### config.mk
export PLATFORM = asap7
export DESIGN_NAME = ride_dispatch_scheduler
export DESIGN_NICKNAME = d
export VERILOG_FILES = /design/src/rtl/ride_dispatch_scheduler.sv
export SDC_FILE = /design/constraint.sdc
export NUM_CORES = 1
export LEC_CHECK = 0
export BUFFER_PORTS_ARGS = -buffer_cell BUFx4_ASAP7_75t_R
export CAP_MARGIN = 25
export CORE_MARGIN = 1.5
export CORE_UTILIZATION = 55
export CORNER = TC
export DETAILED_ROUTE_END_ITERATION = 7
export GPL_ROUTABILITY_DRIVEN = 0
export PLACE_DENSITY = 0.93
export SLEW_MARGIN = 20
export SYNTH_ARGS = -nofsm -noshare
export SYNTH_HDL_FRONTEND = slang
export SYNTH_SLANG_ARGS = --single-unit
### constraint.sdc
# times in ps, capacitances in fF
create_clock -name i_clk -period 760 [get_ports i_clk]
set_input_delay 76 -clock i_clk [delete_from_list [all_inputs] [get_ports i_clk]]
set_output_delay 76 -clock i_clk [all_outputs]
set_load 5 [all_outputs]
### src/rtl/ride_dispatch_scheduler.sv
// Round-robin launch-track arbiter with block interlock, launch timeout and post-launch headway.
// Optional DISPATCH_COUNT_EN macro enables the saturating confirmed-launch counter.
module ride_dispatch_scheduler #(
    parameter int unsigned N_TRAIN          = 4,
    parameter int unsigned HEADWAY_CYC      = 16,
    parameter int unsigned DISPATCH_TIMEOUT = 255,
    parameter int unsigned CNT_W            = 8
) (
    input  logic               i_clk,
    input  logic               i_rst,
    input  logic [N_TRAIN-1:0] i_req,
    input  logic [4:0]         i_block_occ,
    input  logic               i_estop,
    input  logic               i_fault_clr,
    output logic [N_TRAIN-1:0] o_grant,
    output logic [1:0]         o_state,
    output logic               o_fault,
    output logic               o_timeout,
    output logic [15:0]        o_dispatch_cnt
);

    localparam int unsigned PTR_W = $clog2(N_TRAIN);
    localparam logic [N_TRAIN-1:0] GRANT_ONE = N_TRAIN'(1);

    typedef enum logic [1:0] {
        StIdle     = 2'b00,
        StDispatch = 2'b01,
        StHeadway  = 2'b10,
        StFault    = 2'b11
    } state_e;

    state_e             state_q;
    logic [N_TRAIN-1:0] grant_q;
    logic [CNT_W-1:0]   cnt_q;
    logic [PTR_W-1:0]   ptr_q;
    logic [PTR_W-1:0]   win_q;
    logic               timeout_q;

    logic               win_vld;
    logic [PTR_W-1:0]   win_idx;
    logic [PTR_W-1:0]   ptr_next;
    logic               path_clear;
    logic               unused_occ;

    assign path_clear = !i_block_occ[1] && !i_block_occ[2];
    assign unused_occ = ^{i_block_occ[4:3], i_block_occ[0]};

    // First requester at or above the pointer, wrapping past N_TRAIN-1.
    always_comb begin
        int unsigned cand;
        win_vld = 1'b0;
        win_idx = '0;
        cand    = 0;
        for (int unsigned i = 0; i < N_TRAIN; i++) begin
            cand = (32'(ptr_q) + i) % N_TRAIN;
            if (!win_vld && i_req[cand[PTR_W-1:0]]) begin
                win_vld = 1'b1;
                win_idx = cand[PTR_W-1:0];
            end
        end
    end

    assign ptr_next = (win_q == PTR_W'(N_TRAIN - 1)) ? '0 : win_q + PTR_W'(1);

    always_ff @(posedge i_clk) begin
        if (i_rst) begin
            state_q   <= StIdle;
            grant_q   <= '0;
            cnt_q     <= '0;
            ptr_q     <= '0;
            win_q     <= '0;
            timeout_q <= 1'b0;
        end else begin
            unique case (state_q)
                StIdle: begin
                    if (i_estop) begin
                        state_q <= StFault;
                    end else if (win_vld && path_clear) begin
                        grant_q <= GRANT_ONE << win_idx;
                        win_q   <= win_idx;
                        cnt_q   <= '0;
                        state_q <= StDispatch;
                    end
                end
                StDispatch: begin
                    if (i_estop) begin
                        state_q <= StFault;
                        grant_q <= '0;
                    end else if (i_block_occ[1]) begin
                        state_q <= StHeadway;
                        grant_q <= '0;
                        cnt_q   <= '0;
                        ptr_q   <= ptr_next;
                    end else if (cnt_q == CNT_W'(DISPATCH_TIMEOUT - 1)) begin
                        state_q   <= StFault;
                        timeout_q <= 1'b1;
                        grant_q   <= '0;
                    end else begin
                        cnt_q <= cnt_q + CNT_W'(1);
                    end
                end
                StHeadway: begin
                    if (i_estop) begin
                        state_q <= StFault;
                    end else if (cnt_q == CNT_W'(HEADWAY_CYC - 1)) begin
                        state_q <= StIdle;
                    end else begin
                        cnt_q <= cnt_q + CNT_W'(1);
                    end
                end
                StFault: begin
                    if (i_fault_clr && !i_estop) begin
                        state_q   <= StIdle;
                        timeout_q <= 1'b0;
                    end
                end
                default: state_q <= StIdle;
            endcase
        end
    end

    assign o_grant   = grant_q;
    assign o_state   = state_q;
    assign o_fault   = (state_q == StFault);
    assign o_timeout = timeout_q;

`ifdef DISPATCH_COUNT_EN
    logic        confirm;
    logic [15:0] disp_cnt_q;

    assign confirm = (state_q == StDispatch) && !i_estop && i_block_occ[1];

    always_ff @(posedge i_clk) begin
        if (i_rst) begin
            disp_cnt_q <= '0;
        end else if (confirm && disp_cnt_q != 16'hFFFF) begin
            disp_cnt_q <= disp_cnt_q + 16'd1;
        end
    end

    assign o_dispatch_cnt = disp_cnt_q;
`else
    assign o_dispatch_cnt = 16'h0000;
`endif

endmodule

==> qor.csv, run 1 <==
metric;value;unit
status;finished clean;
Hold Path Class;input port to flop;
post-synthesis sequential area ratio;0.297;
pre-CTS WS;442;ps
PortBufs;17;
Max Clk Rate;3.18;GHz
Max clock buf depth;2;
DR WL M3;172;um
CTS resizes;0;
M4 routed WL;42;um
CP top delay family;flip-flops;
Syn Inst Count;158;
Max Slew Vio Count;0;
Final min period;314;ps
most frequent cell after synthesis;BUFx2;
RR Endpoint;o_grant[3];
hold endpoint;o_state[0];
die height;8.82;um
drt drc;0;
Inserted Diodes;0;
WP buf/inv;1;
share of cells above drive strength 1;0.310;
Clock Latency Late Sink;46;ps
highest-delay cell along the critical path;DFFHQNx1;
Worst R2R Start;o_state[1];
MaxCap Viol Count;0;
Mapped Area;18.6;um^2
register bit total from synthesis;19;
CTS tree;done;
# IOs;37;
Die ar.;77.8;um^2
Worst setup SP type;flop;
post-synth top area cell;DFFHQNx1;
cells on worst reg2reg path;5;
largest net degree at the start of global routing;13;
critical path class;flop to output pin;
Setup Skew;3.44;ps
Synth Flop Type;DFFHQNx1;
Final Hold Viols;0;
htree depth;1;
worst-path cell chain;NOR2x1 -> BUFx4;
top cells by area, synth;DFFHQNx1, BUFx2, OA211x2, NAND2x1, INVx1;
area share of the largest cell type after synthesis;0.297;
final setup margin;446;ps
hold buffers post-CTS;0;
synth warn;1;
Hold Path Stages;2;
final setup TNS;0;ps
Routed WL per cell;1.64;um
detailed placer's ending HPWL;291;um
vias;1405;
pwr dens;3370;nW/um^2
initial DRC count;73;
vias in the first global route;1343;
vias per cell;6.50;
post-route ant nets;0;
Largest stage delay, worst path;95;ps
R2R setup slack;458;ps
Avg Cell Area, Syn;0.118;um^2
leak pwr;17.2;nW
nets;188;
unrepaired setup endpoints after global routing;false;
GR Overflow Total;0;
DRT Pass-1 Iters;3;
GRT Util Overall;0.0576;
WHS;50.8;ps
final WL;355;um
# setup viols final;0;
CP arrival;238;ps
first-pass GRT wire length;596;um
setup bufs post-CTS;0;
most frequent cells after synthesis;BUFx2, DFFHQNx1, INVx1;
Slew HR;0.708;
source of the worst hold timing path;i_rst;
Slew @ Worst Pin;93.5;ps
Num CTS Buffers;3;
asr flop ratio synth;0;
clock sink count;19;
M2 WL;126;um
Peak VDD IR;2.30;mV
worst-path maximum fanout;11;
WP data required;684;ps
Clock transition at path regs;33;ps
Syn-to-layout area delta;13.1;%
Unique masters post-synth;30;
Critical Path Sink Type;output pin;
Initial Util;0.569;
die width;8.82;um
core area;32.8;um^2
Tcrit/Tclk final;0.413;
row count;21;
Clock Tree Root;BUFx2;
[metrics by stage]
| step | instance area [um^2] | instances | util | power, mW |
|---|---|---|---|---|
| after floorplan | 19.3 | 173 | - | 0.0545 |
| after global placement | 20.8 | 212 | 0.635 | 0.0570 |
| after detailed placement | 20.8 | 212 | 0.635 | 0.0575 |
| after CTS | 21.1 | 216 | 0.644 | 0.0709 |
| after global routing | 21.1 | 216 | 0.644 | 0.0730 |
| final | 21.1 | 216 | 0.644 | 0.0710 |
[how the worst max path moves through the flow]
stage                     from    endpoint  cells past startpoint
finish              o_state[1]     o_fault                      2
global route        o_state[1]     o_fault                      2
CTS                 o_state[1]     o_fault                      2
detailed placement    i_req[0]  o_grant[3]                      6
global placement      i_req[0]  o_grant[3]                      6
floorplan             i_req[0]  o_grant[3]                      5
[registers in the layout, indices dropped and copies added (netlist names)]
name / count
o_state: 2
win_q: 2
o_timeout: 1
cnt_q: 8
ptr_q: 2
o_grant: 4
[cell usage in the layout, fill, tap and decap left out, types with 2 or more instances in the layout]
master | synthesis | layout
AOI21x1 | 3 | 3
DFFHQNx1 | 19 | 19
NOR3x1 | 4 | 4
AND2x2 | 8 | 8
INVx1 | 19 | 19
AOI211x1 | 2 | 2
OA21x2 | 7 | 7
OA211x2 | 9 | 9
XNOR2x2 | 4 | 4
AO221x1 | 2 | 2
NAND2x1 | 11 | 11
BUFx2 | 20 | 4
NOR2x1 | 9 | 9
AO21x1 | 4 | 4
OAI21x1 | 3 | 3
OR4x1 | 4 | 4
AND3x1 | 6 | 6
AND4x1 | 3 | 3
OR3x1 | 6 | 6
BUFx4 | 0 | 17
OR5x1 | 2 | 2
AO32x1 | 4 | 4
TIELOx1 | 1 | 16
[worst reg2reg max path: stages, from the launching register on]
cell and delay [ps]:
DFFHQNx1 95, INVx1 42, OR4x1 51, OA211x2 44
OA211x2 42, AO32x1 30
[cell type report]
cell class | instances | area (um^2)
Tie cell | 16 | 0.700
Multi-Input combinational cell | 99 | 10.8
Fill cell | 171 | 11.7
Inverter | 19 | 0.831
Sequential cell | 19 | 5.54
Clock buffer | 4 | 0.292
Tap cell | 42 | 1.22
Timing Repair Buffer | 17 | 1.74
[where the power goes]
group          total (mW)  internal (mW)  switching, mW
Clock              0.0146        0.00538        0.00923
Sequential         0.0340         0.0316        0.00240
Combinational      0.0224        0.00919         0.0132
Total              0.0710         0.0461         0.0249
[kinds of logic after synthesis]
family | Yosys count | share of synthesized area
AND/OR/NAND/NOR | 57 | 0.298
buffers and inverters | 39 | 0.123
AO/OA/AOI/OAI | 37 | 0.236
flip-flops | 19 | 0.297
XOR/XNOR | 5 | 0.0430
other | 1 | 0.00235
[routing by layer]
layer,track usage,vias to the layer above,share of wire
M4,0.0201,16,0.12
M5,0.0239,0,0.037
M3,0.116,110,0.48
M6,0,0,0
M1,-,552,-
M7,0,-,0
M2,0.120,727,0.35
Power figures use the tool's default switching activity.
==> run 2, diff against run 1 <==
Settings changed: ABC_AREA set to 1, CORE_UTILIZATION 55 to 51, PLACE_DENSITY 0.93 to 0.88.
Clock period 760 ps to 270 ps, I/O delays scaled along.
==> qor.csv, run 2 <==
metric;value;unit;change
status;finished with violations;;was finished clean
failing checks;setup timing;;
highest-delay cell along the critical path;DFFHQNx1;;unchanged
Syn-to-layout area delta;25.2;%;was 13.1%
Clock Latency Late Sink;48;ps;was 46 ps
htree depth;1;;unchanged
Max clock buf depth;2;;unchanged
largest net degree at the start of global routing;15;;was 13
post-synth top area cell;DFFHQNx1;;unchanged
Syn Inst Count;238;;was 158
crit-path most repeated cell;NAND2x2;;
Peak VDD IR;4.02;mV;was 2.30 mV
vias in the first global route;1967;;was 1343
Max Clk Rate;3.52;GHz;
PortBufs;17;;unchanged
CP arrival;319;ps;was 238 ps
CTS tree;done;;unchanged
Slew HR;0.827;;was 0.708
drt drc;0;;unchanged
initial DRC count;27;;was 73
Mapped Area;26.0;um^2;was 18.6 um^2
Hold Path Stages;2;;unchanged
MaxCap Viol Count;0;;unchanged
Worst setup SP type;flop;;unchanged
register bit total from synthesis;19;;unchanged
post-synthesis sequential area ratio;0.213;;was 0.297
Crit path depth;12;;was 2
detailed placer's ending HPWL;400;um;was 291 um
Final Non-Filler Cells;344;;was 216
Inserted Diodes;0;;unchanged
die height;10.1;um;was 8.82 um
nets;308;;was 188
Hold Path Class;input port to flop;;unchanged
synth warn;1;;unchanged
leak pwr;31.6;nW;was 17.2 nW
Tcrit/Tclk final;1.05;;
unrepaired setup endpoints after global routing;true;;was false
most frequent cell after synthesis;NAND2x1;;was BUFx2
# IOs;37;;unchanged
first-pass GRT wire length;815;um;was 596 um
Final Hold Viols;0;;unchanged
WP buf/inv;3;;was 1
CP Capture Point;o_grant[1];;was o_fault
Clock transition at path regs;38;ps;was 33 ps
RR Endpoint;o_grant[1];;was o_grant[3]
Clock Tree Root;BUFx2;;unchanged
Max Slew Vio Count;0;;unchanged
R2R setup slack;-14;ps;was 458 ps
pwr dens;14300;nW/um^2;was 3370 nW/um^2
most frequent cells in the layout;BUFx3, NAND2x1, INVx1, AOI21x1, NOR2x1;;was INVx1, DFFHQNx1, BUFx4, TIELOx1, NAND2x1
Synth Flop Type;DFFHQNx1;;unchanged
worst-path cell chain;BUFx6f -> INVx11 -> NAND2x2 -> NAND2x2 -> INVx2 -> NAND2x2 -> OAI21x1 -> NAND2x1 -> OAI21x1 -> NOR2x1 -> NAND2x1 -> AOI21x1;;was NOR2x1 -> BUFx4
most frequent cells after synthesis;NAND2x1, INVx1, AOI21x1, NOR2x1;;was BUFx2, DFFHQNx1, INVx1
die width;10.1;um;was 8.82 um
max FFs per register;8;;unchanged
cells on worst reg2reg path;12;;was 5
WHS;4.84;ps;was 50.8 ps
share of cells above drive strength 1;0.354;;was 0.310
GRT Util Overall;0.0607;;was 0.0576
critical path class;flop to flop;;was flop to output pin
final WL;483;um;was 355 um
Critical Path Sink Type;flop;;was output pin
Routed WL per cell;1.40;um;was 1.64 um
Largest stage delay, worst path;63;ps;was 95 ps
fin area;32.5;um^2;was 21.1 um^2
dpl cell area;31.3;um^2;was 20.8 um^2
Worst R2R Start;ptr_q[0];;was o_state[1]
CP top delay family;simple AND/OR/NAND/NOR gates;;was flip-flops
vias;1989;;was 1405
Die ar.;103;um^2;was 77.8 um^2
vias per cell;5.78;;was 6.50
Unique masters post-synth;27;;was 30
final setup margin;-14.4;ps;was 446 ps
final setup TNS;-101;ps;was 0 ps
placed insts;336;;was 212
Final min period;284;ps;
hold buffers post-CTS;0;;unchanged
# setup viols final;15;;was 0
row count;25;;was 21
clock sink count;19;;unchanged
Avg Cell Area, Syn;0.109;um^2;was 0.118 um^2
crit path from;ptr_q[0];;was o_state[1]
GR Overflow Total;0;;unchanged
WP data required;305;ps;was 684 ps
asr flop ratio synth;0;;unchanged
Num CTS Buffers;3;;unchanged
DRT Pass-1 Iters;2;;was 3
# fillers;260;;was 171
core area;47.7;um^2;was 32.8 um^2
Slew @ Worst Pin;55.2;ps;was 93.5 ps
most common cell after layout, fill and taps aside;BUFx3;;
worst-path maximum fanout;7;;was 11
top cells by area, synth;DFFHQNx1, NAND2x1, AOI21x1, OAI21x1, NOR2x1;;was DFFHQNx1, BUFx2, OA211x2, NAND2x1, INVx1
Setup Skew;5.40;ps;was 3.44 ps
area share of the largest cell type after synthesis;0.213;;was 0.297
post-route ant nets;0;;unchanged
Reg with most FFs;cnt_q;;unchanged
Initial Util;0.544;;was 0.569
## run 2: cell types whose count changed after synthesis, moves of 6 or more
cell,before,now
INVx1,19,30
NAND2x1,11,35
OA211x2,9,3
NOR2x1,9,25
NOR2x2,0,7
AOI21x1,3,25
AO21x1,4,11
OAI21x1,3,19
## run 2: final cells by class
| class | count | area [um^2] | share of cell area |
|---|---|---|---|
| Multi-Input combinational cell | 163 | 17.1 | 0.526 |
| Timing Repair Buffer | 58 | 5.55 | 0.171 |
| Sequential cell | 19 | 5.54 | 0.170 |
| Inverter | 34 | 1.74 | 0.0533 |
| Tap cell | 50 | 1.46 | 0.0448 |
| Tie cell | 16 | 0.700 | 0.0215 |
| Clock buffer | 4 | 0.423 | 0.0130 |
## run 2: how the worst min path moves through the flow
stage	from	end	slack, ps
after floorplan	i_rst	cnt_q[4]	46
after global placement	i_rst	cnt_q[7]	63
after detailed placement	i_rst	cnt_q[7]	64
after CTS	i_rst	cnt_q[5]	5
after global routing	i_rst	cnt_q[3]	3
final	i_rst	cnt_q[4]	5
## run 2: power breakdown
group	total, mW	internal, mW	switching, mW
registers	0.109	0.101	0.00816
clock network	0.0552	0.0270	0.0282
logic	0.301	0.121	0.180
total	0.466	0.249	0.217
## run 2: cell families (layout without fill, tap and decap cells)
logic type                Yosys count  count (layout)  synth area share
and+or+nand+nor                    98              98             0.365
AOI/OAI and AO/OA                  61              61             0.260
buffers and inverters              55              96             0.136
DFF                                19              19             0.213
xor gates and xnor gates            4               4            0.0247
other                               1              16           0.00168
## run 2: per-layer routing
metal	routed length, um	vias up	GRT usage
M5	17	0	0.0154
M2	175	1059	0.122
M4	37	20	0.0161
M6	0	0	0
M3	252	77	0.136
M1	-	833	-
M7	0	-	0
## run 2: through the flow
step,worst slack [ps],util,power [mW]
floorplan,-19.8,-,0.335
global placement,-18.2,0.655,0.402
detailed placement,-22.9,0.655,0.405
CTS,-10.7,0.675,0.462
global route,-26.0,0.682,0.485
finish,-14.4,0.682,0.466
## run 2: repair_timing
action	CTS	global route
setup buffers	4	1
setup endpoints to repair	16	16
pin swaps	13	8
resized for setup	6	4
==> run 3, diff against run 2 <==
Settings changed: ABC_AREA 1 to 0, CORE_UTILIZATION 51 to 48, PLACE_DENSITY 0.88 to 0.87.
==> qor.csv, run 3 (synthesis gave the netlist of run 1 again) <==
metric;value;unit;change
Final min period;266;ps;was 284 ps
GR Overflow Total;0;;unchanged
WHS;4.31;ps;was 4.84 ps
Slew @ Worst Pin;59.4;ps;was 55.2 ps
row count;22;;was 25
# IOs;37;;unchanged
Slew HR;0.814;;was 0.827
max FFs per register;8;;unchanged
PortBufs;17;;unchanged
Critical Path Sink Type;flop;;unchanged
GRT Util Overall;0.0532;;was 0.0607
placed insts;228;;was 336
Max clock buf depth;2;;unchanged
clock sink count;19;;unchanged
Peak VDD IR;2.78;mV;was 4.02 mV
first-pass GRT wire length;604;um;was 815 um
vias;1437;;was 1989
status;finished clean;;was finished with violations
Inserted Diodes;0;;unchanged
final WL;357;um;was 483 um
Initial Util;0.505;;was 0.544
final setup TNS;0;ps;was -101 ps
nets;203;;was 308
Final Non-Filler Cells;233;;was 344
most common cell after layout, fill and taps aside;INVx1;;was BUFx3
vias in the first global route;1385;;was 1967
Reg with most FFs;cnt_q;;unchanged
Clock Tree Root;BUFx2;;unchanged
Worst R2R Start;cnt_q[3];;was ptr_q[0]
DR WL M3;170;um;was 252 um
Max Clk Rate;3.77;GHz;was 3.52 GHz
CTS tree;done;;unchanged
Setup Skew;3.15;ps;was 5.40 ps
Max Slew Vio Count;0;;unchanged
largest net degree at the start of global routing;11;;was 15
core area;36.9;um^2;was 47.7 um^2
share of cells above drive strength 1;0.370;;was 0.354
hold buffers post-CTS;0;;unchanged
most frequent cells in the layout;INVx1, DFFHQNx1, BUFx4, TIELOx1, BUFx3;;was BUFx3, NAND2x1, INVx1, AOI21x1, NOR2x1
source of the worst hold timing path;i_rst;;unchanged
detailed placer's ending HPWL;295;um;was 400 um
Tcrit/Tclk final;0.984;;was 1.05
DRT Pass-1 Iters;4;;was 2
M4 routed WL;41;um;was 37 um
die width;9.23;um;was 10.1 um
critical path class;flop to flop;;unchanged
Num CTS Buffers;3;;unchanged
htree depth;1;;unchanged
M2 WL;124;um;was 175 um
Die ar.;85.2;um^2;was 103 um^2
Syn-to-layout area delta;20.6;%;was 25.2%
Hold Path Class;input port to flop;;unchanged
WP data required;307;ps;was 305 ps
final setup margin;4.45;ps;was -14.4 ps
CP arrival;303;ps;was 319 ps
post-route ant nets;0;;unchanged
vias per cell;6.17;;was 5.78
Final Hold Viols;0;;unchanged
Clock transition at path regs;33;ps;was 38 ps
initial DRC count;38;;was 27
drt drc;0;;unchanged
leak pwr;19.9;nW;was 31.6 nW
pwr dens;9110;nW/um^2;was 14300 nW/um^2
# setup viols final;0;;was 15
Routed WL per cell;1.53;um;was 1.40 um
MaxCap Viol Count;0;;unchanged
crit path from;cnt_q[3];;was ptr_q[0]
Worst setup SP type;flop;;unchanged
die height;9.23;um;was 10.1 um
worst-path maximum fanout;7;;unchanged
pre-CTS WS;-1.03;ps;was -22.9 ps
Clock Latency Late Sink;46;ps;was 48 ps
post-route core utilization;0.609;;was 0.682
run 3: report_power, final:
| group | total [mW] | internal, mW | switching, mW |
|---|---|---|---|
| Combinational | 0.0696 | 0.0302 | 0.0394 |
| Sequential | 0.0943 | 0.0890 | 0.00530 |
| Clock | 0.0408 | 0.0151 | 0.0256 |
| Total | 0.205 | 0.134 | 0.0703 |
run 3: per-stage QoR:
stage,area [um^2],power (mW)
after floorplan,19.3,0.153
after global placement,22.1,0.166
after detailed placement,22.1,0.167
after CTS,22.4,0.205
after global routing,22.5,0.211
final,22.5,0.205
run 3: timing repair:
item / 4_1_cts / 5_1_grt
endpoints found under the setup margin: 1 / 6
resized for setup: 1 / 0
setup buffers: 0 / 1
pin swaps: 0 / 3
run 3: routing by layer:
metal	part of all wire	GRT usage	vias to the layer above
M3	0.48	0.104	101
M6	0	0	0
M2	0.35	0.108	735
M5	0.059	0.0284	0
M7	0	0	-
M4	0.11	0.0198	19
M1	-	-	582
run 3: path summary, 6_finish.rpt:
| check | cells after the start | endpoint | slack (ps) |
|---|---|---|---|
| setup / recovery | 5 | cnt_q[2] | 4 |
| hold reg to reg | 2 | o_grant[1] | 65 |
| hold / removal | 2 | o_state[0] | 4 |
| setup reg to reg | 5 | cnt_q[2] | 4 |
run 3: area by class of cell:
class / count / area [um^2]
fillers: 191 / 14.4
multi-input cells: 99 / 10.8
flip-flops and latches: 19 / 5.55
repair buffers: 32 / 3.05
well taps: 44 / 1.28
inverters: 19 / 0.831
tie cells: 16 / 0.700
clock buffers: 4 / 0.292
run 3: critical path, cell delays in order (launching register included):
cell	delay, ps
DFFHQNx1	59
OR4x1	45
OR5x1	58
AND2x2	35
AOI21x1	28
AND3x1	32
